## config.mk

```make
export PLATFORM = asap7
export DESIGN_NAME = vga_timing_gen
export DESIGN_NICKNAME = d
export VERILOG_FILES = /design/src/rtl/vga_timing_gen.sv
export SDC_FILE = /design/constraint.sdc
export NUM_CORES = 1
export LEC_CHECK = 0
export ABC_AREA = 1
export BUFFER_PORTS_ARGS = -buffer_cell BUFx2_ASAP7_75t_R
export CAP_MARGIN = 0
export CORE_MARGIN = 1.5
export CORE_UTILIZATION = 54
export CORNER = BC
export DETAILED_ROUTE_END_ITERATION = 6
export MAX_ROUTING_LAYER = M5
export PLACE_DENSITY = 0.85
export SLEW_MARGIN = 20
export SYNTH_ARGS = -nofsm -noshare
export SYNTH_HDL_FRONTEND = slang
export SYNTH_SLANG_ARGS = --single-unit
```

## constraint.sdc

```tcl
# times in ps, capacitances in fF
create_clock -name clk -period 191 [get_ports clk]
set_input_delay 9.55 -clock clk [delete_from_list [all_inputs] [get_ports clk]]
set_output_delay 9.55 -clock clk [all_outputs]
set_load 5 [all_outputs]
```

## src/rtl/vga_timing_gen.sv

```systemverilog
// VGA raster timing source: position counters, blanking, sync pulses, line/frame
// markers and a 2x-downscaled frame-buffer read address, all registered together.
module vga_timing_gen #(
    parameter int H_VISIBLE       = 640,
    parameter int H_FRONT         = 16,
    parameter int H_SYNC          = 96,
    parameter int H_BACK          = 48,
    parameter int V_VISIBLE       = 480,
    parameter int V_FRONT         = 10,
    parameter int V_SYNC          = 2,
    parameter int V_BACK          = 33,
    parameter bit SYNC_ACTIVE_LOW = 1'b1
) (
    input  logic        clk,
    input  logic        rst,
    input  logic        ce,
    output logic [9:0]  h_cnt,
    output logic [9:0]  v_cnt,
    output logic        visible,
    output logic        hsync,
    output logic        vsync,
    output logic        line_start,
    output logic        frame_start,
    output logic [16:0] fb_addr
);

    localparam int H_TOTAL = H_VISIBLE + H_FRONT + H_SYNC + H_BACK;
    localparam int V_TOTAL = V_VISIBLE + V_FRONT + V_SYNC + V_BACK;

    localparam logic [9:0]  H_LAST    = 10'(H_TOTAL - 1);
    localparam logic [9:0]  V_LAST    = 10'(V_TOTAL - 1);
    localparam logic [9:0]  H_VIS_END = 10'(H_VISIBLE);
    localparam logic [9:0]  V_VIS_END = 10'(V_VISIBLE);
    localparam logic [9:0]  HS_BEG    = 10'(H_VISIBLE + H_FRONT);
    localparam logic [9:0]  HS_END    = 10'(H_VISIBLE + H_FRONT + H_SYNC);
    localparam logic [9:0]  VS_BEG    = 10'(V_VISIBLE + V_FRONT);
    localparam logic [9:0]  VS_END    = 10'(V_VISIBLE + V_FRONT + V_SYNC);
    localparam logic [16:0] LINE_STEP = 17'(H_VISIBLE / 2);
    localparam logic        SYNC_OFF  = SYNC_ACTIVE_LOW;

    // Pin level for a sync pulse given whether it is logically asserted.
    function automatic logic sync_level(input logic active);
        return active ^ SYNC_OFF;
    endfunction

    logic [9:0]  hp;
    logic [9:0]  vp;
    logic [16:0] line_base;
    logic [8:0]  col;

    logic        h_vis;
    logic        v_vis;
    logic        vis_d;
    logic        hs_d;
    logic        vs_d;
    logic        h_wrap;
    logic        v_wrap;
    logic [16:0] addr_d;

    // Decode of the current position; registered as a group so nothing is skewed.
    always_comb begin
        h_vis  = (hp < H_VIS_END);
        v_vis  = (vp < V_VIS_END);
        vis_d  = h_vis && v_vis;
        hs_d   = (hp >= HS_BEG) && (hp < HS_END);
        vs_d   = (vp >= VS_BEG) && (vp < VS_END);
        h_wrap = (hp == H_LAST);
        v_wrap = (vp == V_LAST);
        addr_d = vis_d ? (line_base + {8'd0, col}) : 17'd0;
    end

    always_ff @(posedge clk) begin
        if (rst) begin
            hp          <= 10'd0;
            vp          <= 10'd0;
            line_base   <= 17'd0;
            col         <= 9'd0;
            h_cnt       <= 10'd0;
            v_cnt       <= 10'd0;
            visible     <= 1'b0;
            hsync       <= SYNC_OFF;
            vsync       <= SYNC_OFF;
            line_start  <= 1'b0;
            frame_start <= 1'b0;
            fb_addr     <= 17'd0;
        end else if (ce) begin
            h_cnt       <= hp;
            v_cnt       <= vp;
            visible     <= vis_d;
            hsync       <= sync_level(hs_d);
            vsync       <= sync_level(vs_d);
            line_start  <= (hp == 10'd0);
            frame_start <= (hp == 10'd0) && (vp == 10'd0);
            fb_addr     <= addr_d;

            // col tracks hp>>1 and line_base tracks (vp>>1)*(H_VISIBLE/2).
            if (h_wrap) begin
                hp  <= 10'd0;
                col <= 9'd0;
                if (v_wrap) begin
                    vp        <= 10'd0;
                    line_base <= 17'd0;
                end else begin
                    vp <= vp + 10'd1;
                    if (vp[0]) begin
                        line_base <= line_base + LINE_STEP;
                    end
                end
            end else begin
                hp <= hp + 10'd1;
                if (hp[0]) begin
                    col <= col + 9'd1;
                end
            end
        end
    end

endmodule

```

==> flow_summary.ini <==
[floorplanning]
rows = 40
start_util_pct = 55.2
die_h_um = 14.0
design.die.area_um2 = 196
io_pins = 45
die_w_um = 14.0
core_um2 = 118

[global_route]
grt_pass1_wl_mm = 1.92
grt_start_max_net_pins = 35
grt_pass1_vias = 4269
grt_overflow = 0
grt_usage_pct = 9.62

[synthesis]
syn_inst = 528
syn_area_per_cell_um2 = 0.124
syn_nets = 531
ys.flop_type = DFFHQNx1
synth-async-reset-ratio_pct = 0
ys_warn_count = 1
post_synth_num_cell_types = 35
netlist_area_um2 = 65.3
ys_seq_area_share_pct = 36.6
ys_seq_elements = 82

[clock_tree]
cts_tree = done
cts.clk_slew.worst_paths_ps = 19
numCtsBuffers = 9
clock_path_buffers = 2
cts_htree_levels = 3
cts_sinks = 82
clk_latency_ps = 49
cts_root_buf = BUFx4

[timing]
slew_headroom_pct = 64.5
clock.fmax_mhz = 5330
fin_worst_skew_ps = 3.47
setup_viol = 0
finalHoldViolCount = 0
fin_crit_ps = 188
report.final.slew_viol_count = 0
whs_ps = 7.67
fin_crit_sh_pct = 98.2
worst_slew_pin_slew_ps = 114

[route]
drc = 0
drtIter0Drc = 72
m2Wirelength_um = 451
dr_wl_m4_um = 88
viasPerCell = 6.28
vias = 4327
first_pass_iters = 3
wl_per_cell_um = 1.65
ant_nets = 0
dr_wl_m3_um = 564
wl_mm = 1.14

[placed_design]
io_buffers = 44
dp_hpwl_um = 868
place_area_um2 = 72.2
routabilityCongestion = 0.564

[critical_path]
path_max_fanout = 6
critPathCaptureType = register
slowest_stage = DFFHQNx1
crit_path_start_kind = register
crit_required_ps = 229
cp_cell_sequence = NOR2x2 > NAND3x2 > NOR2x2 > NAND2x2 > INVx4 > BUFx3 > AO21x1 > NOR3x1
rr_endpoint = vp[3]
critPathKind = register to register
path_common_cell = NOR2x2
regToRegStartpoint = hp[1]
rrSetupSlack_ps = 3
r2r_cells = 8
critPathMaxStageDelay_ps = 46
worstPathArrival_ps = 225

[power]
p_per_area_nw_per_um2 = 16700
ir_worst_vdd_mv = 12.5
power.total_uw = 1250
p_leak_uw = 0.0492

[finish]
syn2layout_area_growth_pct = 15.0
nets = 607
antennaDiodeCount = 0
fin_area_um2 = 75.1
layout-drive-gt1-share_pct = 32.7

[worst_hold_path]
min_from = rst
min_to = hp[7]
min_path_cells = 3
min_path_type = input pin to register

[status]
status = finished clean

[run]
maxCapViolCount = 0
worst max path at each step:
stage | from | to | slack, ps
2_1_floorplan | line_base[11] | line_base[16] | 2
3_3_place_gp | hp[1] | line_base[10] | 7
3_5_place_dp | hp[1] | line_base[10] | 2
4_1_cts | hp[3] | line_base[7] | 0.7
5_1_grt | hp[1] | vp[3] | -0.8
6_report | hp[1] | vp[3] | 3
logic make-up after synthesis:
family / synth area share [%]
AND/OR/NAND/NOR: 31.4
AO/OA/AOI/OAI: 20.7
buffers and inverters: 9.13
flip-flops: 36.6
XOR/XNOR: 2.21
critical path, delay by kind of cell, from the launching register on:
kind,cells,cell delay (ps)
AOI/OAI and AO/OA,1,22
and+or+nand+nor,5,82
DFF,1,46
buffers and inverters,2,23
sequential cells by signal, summed over array words and instances, names as in the netlist:
name,count
hsync,1
vsync,1
vp,10
hp,10
line_start,1
v_cnt,10
frame_start,1
line_base,11
fb_addr,17
col,9
h_cnt,10
visible,1
per-stage QoR:
| stage | setup slack (ps) | cells | util, % | setup TNS [ps] |
|---|---|---|---|---|
| after global routing | -0.804 | 689 | 63.4 | -0.804 |
| after CTS | 0.718 | 681 | 62.8 | 0 |
| after global placement | 6.69 | 663 | 60.9 | 0 |
| after floorplan | 2.32 | 528 | - | 0 |
| after detailed placement | 1.67 | 663 | 60.9 | 0 |
| final | 3.39 | 689 | 63.4 | 0 |
synthesized netlist by cell type (all sizes together) (2+ instances only):
| cell type | count | area share, % |
|---|---|---|
| AND2 | 19 | 2.6 |
| AND3 | 20 | 3.6 |
| AND4 | 5 | 0.78 |
| AO21 | 14 | 1.9 |
| AOI21 | 41 | 7.3 |
| AOI22 | 5 | 1.1 |
| BUF | 19 | 2.4 |
| DFFHQN | 82 | 37 |
| INV | 98 | 6.7 |
| NAND2 | 70 | 9.7 |
| NAND3 | 14 | 3.8 |
| NOR2 | 60 | 8.8 |
| NOR3 | 4 | 0.98 |
| OA21 | 31 | 4.8 |
| OA211 | 6 | 1.1 |
| OAI21 | 22 | 3.9 |
| OR3 | 4 | 0.54 |
| OR4 | 2 | 0.31 |
| XOR2 | 8 | 2.0 |
area by class of cell:
class,count,area (µm²)
clock inverters,2,0.175
multi-input cells,329,35.5
flip-flops and latches,82,24.0
fillers,585,43.3
repair buffers,84,6.91
well taps,80,2.33
inverters,98,4.43
clock buffers,14,1.81
layer usage:
layer,part of all wire (%),up-vias,GRT usage (%)
M7,0,-,-
M6,0,0,-
M5,2.8,0,2.15
M4,7.7,29,2.48
M3,50,171,15.0
M2,40,2314,16.3
M1,-,1813,-
placed cells by master, fill, tap and decap left out, drive strengths merged:
cell	netlist	layout
INV	98	100
BUF	19	98
DFFHQN	82	82
NAND2	70	70
NOR2	60	60
AOI21	41	41
OA21	31	31
OAI21	22	22
AND3	20	20
AND2	19	19
AO21	14	14
NAND3	14	14
XOR2	8	8
OA211	6	6
AOI22	5	5
AND4	5	5
OR3	4	4
NOR3	4	4
OR4	2	2
XNOR2	1	1
OA22	1	1
AOI211	1	1
AND5	1	1
timing repair:
action | in CTS | in global routing
pin swaps | 0 | 7
endpoints found under the setup margin | 2 | 9
hold endpoints to repair | 2 | 1
setup buffers | 1 | 7
hold buffers | 1 | 1
cloned | 0 | 0
resized for setup | 0 | 5
report_power, final:
group	switching [µW]	internal, µW
sequential	5.13	656
clock	231	244
combinational	72.0	44.2
total	308	944
(Power assumes the default switching activity.)
